### src/rtl/alu_issue_ctrl.sv
// Generic FIFO with a registered head: head_dat only changes on a pop or on a push into an empty FIFO.
// Latency: a push is visible at head_dat after one edge. There is no overflow guard; callers push only when count < DEPTH.
module sync_fifo #(
  parameter int W     = 8,
  parameter int DEPTH = 4
) (
  input  logic                       clk,
  input  logic                       rst_n,
  input  logic                       push_vld,
  input  logic [W-1:0]               push_dat,
  input  logic                       pop_vld,
  output logic [W-1:0]               head_dat,
  output logic [$clog2(DEPTH):0]     count
);
  localparam int AW = $clog2(DEPTH);

  logic [W-1:0]  mem [DEPTH];
  logic [AW-1:0] wr_ptr;
  logic [AW-1:0] rd_ptr;
  logic [AW-1:0] rd_ptr_nxt;
  logic          empty;
  logic          last;

  assign rd_ptr_nxt = rd_ptr + 1'b1;
  assign empty      = (count == '0);
  assign last       = (count == (AW+1)'(1));

  always_ff @(posedge clk) begin
    if (push_vld)
      mem[wr_ptr] <= push_dat;
  end

  always_ff @(posedge clk or negedge rst_n) begin
    if (!rst_n) begin
      wr_ptr   <= '0;
      rd_ptr   <= '0;
      count    <= '0;
      head_dat <= '0;
    end else begin
      if (push_vld)
        wr_ptr <= wr_ptr + 1'b1;
      if (pop_vld)
        rd_ptr <= rd_ptr_nxt;
      case ({push_vld, pop_vld})
        2'b10:   count <= count + 1'b1;
        2'b01:   count <= count - 1'b1;
        default: ;
      endcase
      // Head reloads from the incoming word when it is (or becomes) the only entry.
      if (push_vld && (empty || (pop_vld && last)))
        head_dat <= push_dat;
      else if (pop_vld && !empty && !last)
        head_dat <= mem[rd_ptr_nxt];
    end
  end
endmodule

// Issue stage for a one-cycle registered ALU: request FIFO -> operand regs -> tag shadow -> result FIFO.
// Latency: accept at E, issue E+1, ALU capture E+2, result written E+3. Issue stalls while results queued + in flight reach 4.
module alu_issue_ctrl #(
  parameter int N     = 16,
  parameter int DEPTH = 4,
  parameter int TAG_W = 4
) (
  input  logic             clk,
  input  logic             rst_n,
  input  logic             in_valid,
  output logic             in_ready,
  input  logic [N-1:0]     in_a,
  input  logic [N-1:0]     in_b,
  input  logic [2:0]       in_op,
  input  logic [TAG_W-1:0] in_tag,
  output logic [N-1:0]     alu_a,
  output logic [N-1:0]     alu_b,
  output logic [2:0]       alu_op,
  input  logic [N-1:0]     alu_result,
  output logic             out_valid,
  input  logic             out_ready,
  output logic [N-1:0]     out_result,
  output logic [TAG_W-1:0] out_tag,
  output logic             out_illegal
);
  localparam int AW        = $clog2(DEPTH);
  localparam int RES_DEPTH = 4;

  typedef struct packed {
    logic [N-1:0]     a;
    logic [N-1:0]     b;
    logic [2:0]       op;
    logic [TAG_W-1:0] tag;
  } req_t;

  typedef struct packed {
    logic [N-1:0]     result;
    logic [TAG_W-1:0] tag;
    logic             ill;
  } res_t;

  req_t        req_in_dat;
  req_t        req_head_dat;
  logic        req_push_vld;
  logic        req_pop_vld;
  logic [AW:0] req_count;
  logic        req_full;
  logic        req_empty;

  res_t        res_in_dat;
  res_t        res_head_dat;
  logic        res_pop_vld;
  logic [2:0]  res_count;

  logic             iss_v;
  logic             iss_ill;
  logic [TAG_W-1:0] iss_tag;
  logic             alu_v;
  logic             alu_ill;
  logic [TAG_W-1:0] alu_tag;
  logic [3:0]       credit_sum;

  assign req_full     = (req_count == (AW+1)'(DEPTH));
  assign req_empty    = (req_count == '0);
  assign in_ready     = rst_n && !req_full;
  assign req_push_vld = in_valid && in_ready;
  assign req_in_dat   = {in_a, in_b, in_op, in_tag};

  sync_fifo #(
    .W     ($bits(req_t)),
    .DEPTH (DEPTH)
  ) u_req (
    .clk      (clk),
    .rst_n    (rst_n),
    .push_vld (req_push_vld),
    .push_dat (req_in_dat),
    .pop_vld  (req_pop_vld),
    .head_dat (req_head_dat),
    .count    (req_count)
  );

  // Every op already issued or inside the ALU will land in the result FIFO, so reserve its slot now.
  assign credit_sum  = 4'(res_count) + 4'(iss_v) + 4'(alu_v);
  assign req_pop_vld = !req_empty && (credit_sum < 4'(RES_DEPTH));

  always_ff @(posedge clk or negedge rst_n) begin
    if (!rst_n) begin
      alu_a   <= '0;
      alu_b   <= '0;
      alu_op  <= 3'd7;
      iss_v   <= 1'b0;
      iss_tag <= '0;
      iss_ill <= 1'b0;
      alu_v   <= 1'b0;
      alu_tag <= '0;
      alu_ill <= 1'b0;
    end else begin
      iss_v <= req_pop_vld;
      if (req_pop_vld) begin
        alu_a   <= req_head_dat.a;
        alu_b   <= req_head_dat.b;
        alu_op  <= req_head_dat.op;
        iss_tag <= req_head_dat.tag;
        iss_ill <= (req_head_dat.op[2:1] == 2'b11);
      end
      // Shadow of the ALU result register: alu_result belongs to alu_tag when alu_v is set.
      alu_v   <= iss_v;
      alu_tag <= iss_tag;
      alu_ill <= iss_ill;
    end
  end

  assign res_in_dat  = {alu_result, alu_tag, alu_ill};
  assign out_valid   = (res_count != '0);
  assign res_pop_vld = out_valid && out_ready;

  sync_fifo #(
    .W     ($bits(res_t)),
    .DEPTH (RES_DEPTH)
  ) u_res (
    .clk      (clk),
    .rst_n    (rst_n),
    .push_vld (alu_v),
    .push_dat (res_in_dat),
    .pop_vld  (res_pop_vld),
    .head_dat (res_head_dat),
    .count    (res_count)
  );

  assign out_result  = res_head_dat.result;
  assign out_tag     = res_head_dat.tag;
  assign out_illegal = res_head_dat.ill;
endmodule

### config.mk
export PLATFORM = asap7
export DESIGN_NAME = alu_issue_ctrl
export DESIGN_NICKNAME = d
export VERILOG_FILES = /design/src/rtl/alu_issue_ctrl.sv
export SDC_FILE = /design/constraint.sdc
export NUM_CORES = 1
export LEC_CHECK = 0
export ABC_AREA = 1
export BUFFER_PORTS_ARGS = -buffer_cell BUFx2_ASAP7_75t_R
export CORE_MARGIN = 1.5
export CORE_UTILIZATION = 55
export CORNER = BC
export DETAILED_ROUTE_END_ITERATION = 12
export PLACE_DENSITY = 0.83
export SYNTH_ARGS = -nofsm -noshare
export SYNTH_HDL_FRONTEND = slang
export SYNTH_SLANG_ARGS = --single-unit
### constraint.sdc
# times in ps, capacitances in fF
create_clock -name clk -period 200 [get_ports clk]
set_input_delay 30 -clock clk [delete_from_list [all_inputs] [get_ports clk]]
set_output_delay 30 -clock clk [all_outputs]
set_load 10 [all_outputs]
==> results.sh, run 1 <==
export IMPL_status="finished with violations"
export IMPL_violations="negative setup slack"
export IMPL_synth_avg_cell_area_sq_um=0.138
export IMPL_core_area_sq_um=447
export IMPL_yosysTopAreaCell="DFFHQNx1"
export IMPL_end_kind="primary output"
export IMPL_synth_compound_area_frac=0.241
export IMPL_m4_length_um=528
export IMPL_grt_first_pass_wirelength_um=7820
export IMPL_clkSinkCount=361
export IMPL_synth_xor_area_frac=0.00775
export IMPL_io_pins=117
export IMPL_slew_violations=0
export IMPL_clock_skew_ps=5.85
export IMPL_r2r_slack_ps=-15
export IMPL_rsz0062_at_grt="yes"
export IMPL_netlist_area_leader_share=0.282
export IMPL_clk_latency_ps=77
export IMPL_area_growth_pct=26.8
export IMPL_hold_class="primary input to flop"
export IMPL_synth_yosys_warnings=1
export IMPL_crit_buf_inv=3
export IMPL_hold_start="in_a[12]"
export IMPL_crit_arrival_ps=191
export IMPL_fin_crit_ps=221
export IMPL_setup_viol=132
export IMPL_stdcell_count=2502
export IMPL_start_util=0.556
export IMPL_slew_headroom=0.410
export IMPL_clock_root_buffer="BUFx4"
export IMPL_worstRegToRegCells=10
export IMPL_endpoint="in_ready"
export IMPL_path_clk_slew_ps=13
export IMPL_grt_total_usage=0.0991
export IMPL_r2r_end="u_req.head_dat[15]"
export IMPL_synth_area_top_cells="DFFHQNx1 28%, DFFASRHQNx1 18%, NOR2x1 11%, NAND2x1 8.6%, OAI21x1 6.9%"
export IMPL_worstPathCellList="NAND2x1 -> OAI21x1 -> BUFx3 -> INVx2 -> BUFx6f"
export IMPL_powerDensity_nw_per_um2=57400
export IMPL_drtIter0Drc=252
export IMPL_drc=0
export IMPL_cts_tree="done"
export IMPL_required_ps=170
export IMPL_synth_comb_area_leader="compound AO/OA/AOI/OAI gates"
export IMPL_dr_wl_m3_um=2840
export IMPL_firstDrtPassIters=4
export IMPL_die_x_um=24.3
export IMPL_maxCapViolCount=0
export IMPL_wl_m2_um=1850
export IMPL_hold_violations=0
export IMPL_fin_ws_ps=-20.6
export IMPL_crit_start="u_req.count[1]"
export IMPL_die_h_um=24.3
export IMPL_syn_area_sq_um=248
export IMPL_dp_cells=2159
export IMPL_fmax_mhz=4530
export IMPL_postSynthRegisterBits=361
export IMPL_dieArea_sq_um=588
export IMPL_nFillCells=1924
export IMPL_grt_max_degree=114
export IMPL_num_rows=78
export IMPL_diodes=0
export IMPL_synth_cells=1801
export IMPL_wire_per_inst_um=2.15
export IMPL_tightest_slew_ps=189
export IMPL_cp_max_fo=2
export IMPL_ant_nets=0
export IMPL_routed_via_count=17300
export IMPL_cp_depth=5
export IMPL_p_leak_nw=184
export IMPL_drt_wl_total_um=5390
export IMPL_finalWeightedCongestion=0.556
export IMPL_dp_hpwl_um=3280
export IMPL_clock_path_buffers=3
export IMPL_nNetsFinal=2371
export IMPL_layout_drive_gt1_share=0.329
export IMPL_cts_made_buffers=43
export IMPL_synth_cell_type_count=31
export IMPL_tns_ps=-894
export IMPL_io_buffers=116
export IMPL_power_total_mw=18.1
export IMPL_startpoint_type="flop"
export IMPL_seq_area_frac_synth=0.466
export IMPL_yosys_area_share_adder=0
export IMPL_slowest_delay_ps=46
export IMPL_irDropWorstVdd_mv=22.2
export IMPL_avgViaCountPerCell=6.93
export IMPL_cp_top_family="flip-flops"
export IMPL_synth_simple_area_share=0.207
export IMPL_grt_pass1_vias=16000
export IMPL_fin_crit_sh=1.10
export IMPL_h_tree_depth=2
export IMPL_rr_startpoint="u_res.count[0]"
export IMPL_path_class="flop to primary output"
export IMPL_overflow=0
export IMPL_slowest_stage="DFFASRHQNx1"
-- worst min path at each step --
| stage | endpoint | slack [ps] | cells past startpoint |
|---|---|---|---|
| 6_report | u_req.mem[1][35] | 7 | 6 |
| 5_1_grt | u_res.head_dat[17] | 2 | 6 |
| 4_1_cts | u_res.head_dat[13] | 3 | 6 |
| 3_5_place_dp | u_req.count[1] | 29 | 1 |
| 3_3_place_gp | u_req.count[1] | 28 | 1 |
| 2_1_floorplan | alu_op[0] | 4 | 0 |
-- final cells by class --
cell class	instances	area, sq um	share of cell area
Clock buffer	75	11.2	0.0355
Clock inverter	4	0.569	0.00180
Inverter	188	8.41	0.0267
Multi-Input combinational cell	1114	121	0.384
Sequential cell	361	116	0.368
Tap cell	156	4.55	0.0144
Tie cell	121	5.29	0.0168
Timing Repair Buffer	483	48.2	0.153
-- layout by cell type, fill, tap and decap left out, types with 35 or more instances in the layout --
master	count
BUFx8	40
OAI22x1	46
INVx1	178
NAND2x1	167
OAI21x1	146
NOR2x1	259
DFFHQNx1	240
TIEHIx1	121
BUFx6f	58
BUFx3	87
AO21x1	111
BUFx2	301
NAND2x2	80
BUFx12f	35
NOR2x2	54
DFFASRHQNx1	121
AOI21x1	135
-- state kept, by name, summed over array words and instances (netlist names) --
| signal | cells |
|---|---|
| u_req.mem | 156 |
| u_res.count | 3 |
| alu_ill | 1 |
| iss_ill | 1 |
| u_res.rd_ptr | 2 |
| iss_tag | 4 |
| iss_v | 1 |
| u_req.wr_ptr | 2 |
| alu_tag | 4 |
| u_res.wr_ptr | 2 |
| u_req.rd_ptr | 2 |
| alu_v | 1 |
| u_res.mem | 84 |
| u_req.head_dat | 39 |
| alu_a | 16 |
| alu_b | 16 |
| u_res.head_dat | 21 |
| alu_op | 3 |
| u_req.count | 3 |
-- timing repair --
action / 4_1_cts / 5_1_grt
endpoints found under the setup margin: 8 / 154
pin swaps: 7 / 62
hold buffers: 181 / 0
resized for setup: 14 / 252
setup buffers: 16 / 48
endpoints found under the hold margin: 358 / 0
cloned: 1 / 27
-- synth_stat cells --
master	count
OR4x1	2
NAND2x2	3
NAND2x1	244
AND2x2	8
OA21x2	30
DFFHQNx1	240
NOR2x2	1
XOR2x2	12
BUFx3	17
OA22x2	8
AND4x1	1
AO22x1	7
AND3x1	7
BUFx6f	4
AO21x1	112
NOR2x1	312
AOI21x1	135
BUFx4f	6
AND2x4	1
OAI22x1	46
AOI221x1	8
INVx1	184
BUFx2	110
TIEHIx1	1
BUFx12f	1
AOI211x1	4
AOI22x1	22
INVx2	4
OR2x2	4
OAI21x1	146
DFFASRHQNx1	121
-- kinds of logic after synthesis --
logic type | after synthesis
DFF | 361
other | 1
and+or+nand+nor | 583
xor gates and xnor gates | 12
buffers and inverters | 326
AOI/OAI and AO/OA | 518
-- stage by stage --
step | util | hold slack, ps | setup WS [ps] | cell area [sq um]
3_5_place_dp | 0.600 | 29.1 | 2.80 | 268
4_1_cts | 0.661 | 2.60 | -22.5 | 295
2_1_floorplan | - | 4.21 | -11.3 | 256
6_report | 0.705 | 6.96 | -20.6 | 315
5_1_grt | 0.705 | 1.79 | -31.1 | 315
3_3_place_gp | 0.600 | 28.4 | 5.12 | 268
-- layer usage --
metal / share of wire / global-route usage / vias up
M4: 0.098 / 0.0200 / 159
M7: 0 / 0 / -
M2: 0.34 / 0.225 / 9590
M5: 0.032 / 0.0186 / 0
M1: - / - / 6644
M6: 0 / 0 / 0
M3: 0.53 / 0.216 / 954
-- power breakdown --
group | leakage [nW] | switching, mW | internal [mW]
registers | 50.1 | 1.12 | 5.11
logic | 124 | 5.36 | 4.07
clock network | 9.69 | 1.02 | 1.40
total | 184 | 7.50 | 10.6
-- tightest hold or removal path, stage by stage --
cell     delay [ps]
BUFx2            10
BUFx2            12
BUFx2            12
BUFx2            18
NAND2x2           8
OAI21x1           6
Power figures use the tool's default switching activity.
==> run 2: changes to the inputs <==
CORE_ASPECT_RATIO = 1.75   (was not set)
==> run 2 against run 1 <==
Effect of this change:
- the flow still finishes with violations (negative setup slack)
- die area increased by 0.85%
- combinational power shrank 7.7%
- critical path type unchanged
- maximum frequency increased by 5.1%
- final cell count fell by 3.2%
- sequential share of layout area increased by 2.0 points
- routed wire length fell by 4.1%
==> results.sh, run 2 (synthesized netlist as in run 1, its figures left out) <==
export IMPL_cts_tree="done"
export IMPL_dieArea_sq_um=593
export IMPL_hold_start="alu_result[14]"
export IMPL_num_rows=103
export IMPL_startpoint_type="flop"
export IMPL_hold_violations=0
export IMPL_diodes=0
export IMPL_required_ps=170
export IMPL_regMostFlops="u_req.mem"
export IMPL_dp_hpwl_um=3420
export IMPL_core_area_sq_um=446
export IMPL_mostFrequentLayoutCells="289 x NOR2x1, 241 x BUFx2, 240 x DFFHQNx1, 199 x NAND2x1, 176 x INVx1"
export IMPL_area_growth_pct=20.3
export IMPL_routed_via_count=16600
export IMPL_stdcell_count=2421
export IMPL_die_h_um=31.1
export IMPL_multi_input_comb_area_sq_um=118
export IMPL_grt_pass1_vias=15300
export IMPL_crit_buf_inv=3
export IMPL_drt_wl_total_um=5170
export IMPL_powerDensity_nw_per_um2=55700
export IMPL_nFillCells=1979
export IMPL_slew_headroom=0.423
export IMPL_finalWeightedCongestion=0.551
export IMPL_tightest_slew_ps=185
export IMPL_cp_max_fo=2
export IMPL_grt_total_usage=0.0959
export IMPL_io_pins=117
export IMPL_irDropWorstVdd_mv=32.5
export IMPL_layout_drive_gt1_share=0.262
export IMPL_pre_cts_ws_ps=-1.07
export IMPL_wire_per_inst_um=2.13
export IMPL_slew_violations=0
export IMPL_holdWs_ps=0.500
export IMPL_clock_skew_ps=7.13
export IMPL_firstDrtPassIters=3
export IMPL_drtIter0Drc=295
export IMPL_clock_root_buffer="BUFx8"
export IMPL_largest_register_ffs=156
export IMPL_fin_ws_ps=-9.92
export IMPL_crit_start="u_req.count[1]"
export IMPL_mostFrequentLayoutCell="NOR2x1"
export IMPL_cp_top_family="flip-flops"
export IMPL_rsz0062_at_grt="yes"
export IMPL_clk_latency_ps=69
export IMPL_die_x_um=19.1
export IMPL_io_buffers=116
export IMPL_maxCapViolCount=0
export IMPL_status="finished with violations"
export IMPL_path_class="flop to primary output"
export IMPL_largestRegisters="u_req.mem (156), u_res.mem (84), u_req.head_dat (39)"
export IMPL_path_clk_slew_ps=21
export IMPL_hold_class="primary input to flop"
export IMPL_rr_startpoint="u_res.count[1]"
export IMPL_tns_ps=-233
export IMPL_fmax_mhz=4760
export IMPL_fin_crit_sh=1.05
export IMPL_crit_arrival_ps=180
export IMPL_fin_crit_ps=210
export IMPL_dp_cells=2199
export IMPL_slowest_delay_ps=46
export IMPL_clock_path_buffers=3
export IMPL_grt_first_pass_wirelength_um=7610
export IMPL_overflow=0
export IMPL_drc=0
export IMPL_slowest_stage="DFFASRHQNx1"
export IMPL_end_kind="primary output"
export IMPL_cts_made_buffers=17
export IMPL_nNetsFinal=2263
export IMPL_worstPathCellList="NAND2x1 -> OAI21x1 -> BUFx3 -> INVx2 -> BUFx6f"
export IMPL_h_tree_depth=1
export IMPL_ant_nets=0
export IMPL_clkSinkCount=361
export IMPL_regArea_sq_um=116
export IMPL_setup_viol=75
export IMPL_avgViaCountPerCell=6.84
export IMPL_grt_max_degree=64
export IMPL_p_leak_nw=168
export IMPL_start_util=0.557
export IMPL_violations="negative setup slack"
==> run 2: final timing paths <==
kind	slack (ps)	cells past startpoint	to
max	-10	5	in_ready
max reg2reg	-9	9	u_req.head_dat[34]
min reg2reg	33	1	alu_tag[0]
min	0.5	5	u_res.head_dat[19]
min in group asynchronous	4	3	u_req.count[2]
max in group asynchronous	120	3	alu_op[0]
==> run 2: worst reg2reg max path: cells and delay by family (launching register included) <==
kind	cells	stage delay, ps
buf+inv	3	56
compound gates	3	43
flops	1	44
simple gates	3	48
==> run 2: area by class of cell <==
cell class,count,area share
multi-input combinational,1115,0.393
sequential,361,0.388
timing repair buffer,399,0.130
inverter,188,0.0283
tap,206,0.0201
clock buffer,23,0.0191
tie,121,0.0177
clock inverter,7,0.00312
timing repair inverter,1,0.000195
==> run 2: per-stage QoR <==
step / cell area [sq um] / util / total power, mW
floorplan: 256 / - / 12.9
global placement: 268 / 0.601 / 13.8
detailed placement: 268 / 0.601 / 14.0
CTS: 285 / 0.639 / 15.8
global route: 299 / 0.670 / 17.1
finish: 299 / 0.670 / 16.6
==> run 2: per-layer routing <==
layer | part of all wire | wire length (um) | global-route usage
M7 | 0 | 0 | 0
M2 | 0.32 | 1630 | 0.193
M3 | 0.58 | 3020 | 0.234
M5 | 0.021 | 106 | 0.0149
M6 | 0 | 0 | 0
M4 | 0.080 | 412 | 0.0147
==> run 2: what timing repair did <==
item                                    CTS  global route
cloned                                    0            27
hold buffers                            125             0
resized for setup                        15           158
hold endpoints to repair                276             0
pin swaps                                 6            53
setup buffers                             7            37
endpoints found under the setup margin   10           156
==> run 2: report_power, final <==
part,internal (mW),switching (mW)
Clock,0.815,0.954
Sequential,5.09,1.07
Combinational,3.62,5.09
Total,9.52,7.12
==> run 3: changes to the inputs <==
CORE_UTILIZATION = 56   (was 55)
PLACE_DENSITY = 0.84   (was 0.83)
SYNTH_HIERARCHICAL = 1   (was not set)
SYNTH_MINIMUM_KEEP_SIZE = 0   (was not set)
==> run 3 against run 2 <==
Effect of this change:
- the flow still finishes with violations (negative setup slack)
- critical endpoint is now u_req/head_dat[16]
- sequential share of layout area down 4.4 points
- largest power group unchanged
- critical path depth up 7
- critical path type is now flop to flop
- clock power grew 7%
- non-clock buffer count increased by 53
==> results.sh, run 3 <==
export IMPL_synth_area_top_cells="DFFHQNx1 25%, DFFASRHQNx1 17%, NAND2x1 7.9%, NAND3x1 7.5%, NOR2x1 7.2%"
export IMPL_tightest_slew_ps=138
export IMPL_irDropWorstVdd_mv=17.0
export IMPL_crit_top_cell="NOR2x2"
export IMPL_routed_via_count=19000
export IMPL_start_util=0.567
export IMPL_slew_headroom=0.567
export IMPL_drc=0
export IMPL_h_tree_depth=1
export IMPL_synth_comb_area_leader="simple AND/OR/NAND/NOR gates"
export IMPL_p_leak_nw=205
export IMPL_firstDrtPassIters=4
export IMPL_overflow=0
export IMPL_core_area_sq_um=488
export IMPL_crit_buf_inv=4
export IMPL_dp_cells=2505
export IMPL_stdcell_count=2753
export IMPL_crit_arrival_ps=288
export IMPL_cp_depth=12
export IMPL_pre_cts_ws_ps=-24.8
export IMPL_path_class="flop to flop"
export IMPL_layout_drive_gt1_share=0.334
export IMPL_hold_violations=0
export IMPL_largest_register_ffs=156
export IMPL_hold_class="primary input to flop"
export IMPL_clkSinkCount=361
export IMPL_slew_violations=0
export IMPL_cp_max_fo=6
export IMPL_r2r_end="u_req/head_dat[16]"
export IMPL_worstRegToRegCells=12
export IMPL_fmax_mhz=4210
export IMPL_cts_tree="done"
export IMPL_nNetsFinal=2584
export IMPL_clock_root_buffer="BUFx8"
export IMPL_path_clk_slew_ps=21
export IMPL_placed_cell_area_sq_um=298
export IMPL_tns_ps=-4964
export IMPL_io_pins=117
export IMPL_synth_most_common_cell="INVx1"
export IMPL_postSynthRegisterBits=361
export IMPL_diodes=0
export IMPL_synth_xor_area_frac=0.00870
export IMPL_drtIter0Drc=319
export IMPL_dieArea_sq_um=641
export IMPL_fin_crit_ps=237
export IMPL_powerDensity_nw_per_um2=53400
export IMPL_endpoint="u_req/head_dat[16]"
export IMPL_yosysTopAreaCell="DFFHQNx1"
export IMPL_m4_length_um=481
export IMPL_slowest_delay_ps=48
export IMPL_required_ps=251
export IMPL_rsz0062_at_grt="yes"
export IMPL_avgViaCountPerCell=6.90
export IMPL_async_flop_share=0.335
export IMPL_synth_cells=2054
export IMPL_ys_top_cells_by_count="348 x INVx1, 250 x NAND2x1, 240 x DFFHQNx1"
export IMPL_dp_hpwl_um=3900
export IMPL_holdWs_ps=1.98
export IMPL_clk_latency_ps=70
export IMPL_grt_pass1_vias=18300
export IMPL_netlist_area_leader_share=0.253
export IMPL_drt_wl_total_um=6320
export IMPL_grt_max_degree=91
export IMPL_violations="negative setup slack"
export IMPL_num_rows=108
export IMPL_dr_wl_m3_um=3700
export IMPL_fin_ws_ps=-37.5
export IMPL_wl_m2_um=1930
export IMPL_r2r_slack_ps=-37
export IMPL_cp_top_family="simple AND/OR/NAND/NOR gates"
export IMPL_synth_simple_area_share=0.290
export IMPL_final_area_sq_um=337
export IMPL_synth_cell_type_count=33
export IMPL_grt_total_usage=0.114
export IMPL_rr_startpoint="u_req/count[1]"
export IMPL_finalWeightedCongestion=0.542
export IMPL_die_h_um=32.4
export IMPL_setup_viol=226
export IMPL_synth_compound_area_frac=0.178
export IMPL_synth_yosys_warnings=34
export IMPL_wire_per_inst_um=2.29
export IMPL_mostFrequentLayoutCells="342 x INVx1, 254 x BUFx2, 240 x DFFHQNx1, 181 x NAND2x1, 175 x AO21x1"
export IMPL_largestRegisters="u_req/mem (156), u_res/mem (84), u_req/head_dat (39)"
export IMPL_area_growth_pct=21.7
export IMPL_end_kind="flop"
export IMPL_synth_ff_type="DFFHQNx1"
export IMPL_synth_avg_cell_area_sq_um=0.135
export IMPL_clock_skew_ps=7.95
export IMPL_status="finished with violations"
export IMPL_clock_path_buffers=3
export IMPL_crit_start="u_req/count[1]"
export IMPL_syn_area_sq_um=277
export IMPL_maxCapViolCount=0
export IMPL_ant_nets=0
export IMPL_grt_first_pass_wirelength_um=9470
export IMPL_yosys_area_share_adder=0
export IMPL_startpoint_type="flop"
export IMPL_slowest_stage="DFFASRHQNx1"
export IMPL_seq_area_frac_synth=0.419
export IMPL_mostFrequentLayoutCell="INVx1"
export IMPL_worstPathCellList="INVx2 -> NOR2x2 -> AOI21x1 -> INVx6 -> NOR2x2 -> OAI21x1 -> NOR2x2 -> NOR2x2 -> BUFx6f -> BUFx12f -> NAND2x2 -> NAND3x1"
export IMPL_regMostFlops="u_req/mem"
export IMPL_fin_crit_sh=1.19
export IMPL_die_x_um=19.8
export IMPL_io_buffers=116
export IMPL_cts_made_buffers=18
==> run 3: changes by cell type after synthesis, sizes merged, moves of 43 or more <==
| cell | previous run | this run |
|---|---|---|
| INV | 188 | 358 |
| NOR2 | 313 | 237 |
| AOI21 | 135 | 49 |
| AO21 | 112 | 175 |
| OA21 | 30 | 73 |
| NAND2 | 247 | 320 |
| NAND3 | 0 | 140 |
==> run 3: worst min-delay path by stage <==
stage / from / end / depth (start not counted)
final: in_b[0] / u_req/mem[2][7] / 4
after global routing: in_b[0] / u_req/mem[2][7] / 4
after CTS: in_b[9] / u_req/head_dat[16] / 5
after detailed placement: iss_tag[0] / alu_tag[0] / 1
after global placement: iss_tag[0] / alu_tag[0] / 1
after floorplan: rst_n / alu_op[0] / 0
==> run 3: final cells by class <==
class / count / area [sq um]
clock inverter: 6 / 0.481
tie: 121 / 5.29
inverter: 358 / 16.2
tap: 216 / 6.30
fill: 1997 / 151
clock buffer: 26 / 6.62
multi-input combinational: 1213 / 141
sequential: 361 / 116
timing repair buffer: 452 / 45.2
==> run 3: tightest hold or removal path: stages <==
cell,delay [ps]
BUFx2,11
BUFx2,13
BUFx2,15
OA21x2,16
==> run 3: power by group <==
group / switching, mW / total [mW] / internal [mW]
Combinational: 6.31 / 10.4 / 4.05
Sequential: 0.698 / 5.70 / 5.01
Clock: 0.964 / 1.90 / 0.934
==> run 3: logic make-up after synthesis <==
kind of cell | Yosys count
flip-flops | 361
other | 3
buffers and inverters | 481
AO/OA/AOI/OAI | 463
XOR/XNOR | 15
AND/OR/NAND/NOR | 731
==> run 3: per-layer routing <==
metal	GRT usage	share of wire
M4	0.0151	0.076
M7	0	0
M2	0.219	0.31
M6	0	0
M5	0.0275	0.032
M3	0.283	0.59
==> run 3: through the flow <==
stage	utilization	power, mW
6_report	0.690	18.0
5_1_grt	0.690	18.4
4_1_cts	0.676	17.5
3_5_place_dp	0.611	15.0
3_3_place_gp	0.611	14.8
2_1_floorplan	-	13.9
==> run 3: what timing repair did <==
item,CTS,global route
setup endpoints to repair,250,264
hold buffers,134,2
hold endpoints to repair,319,3
pin swaps,31,38
setup buffers,34,23
gates resized for setup,187,118
cloned,35,3
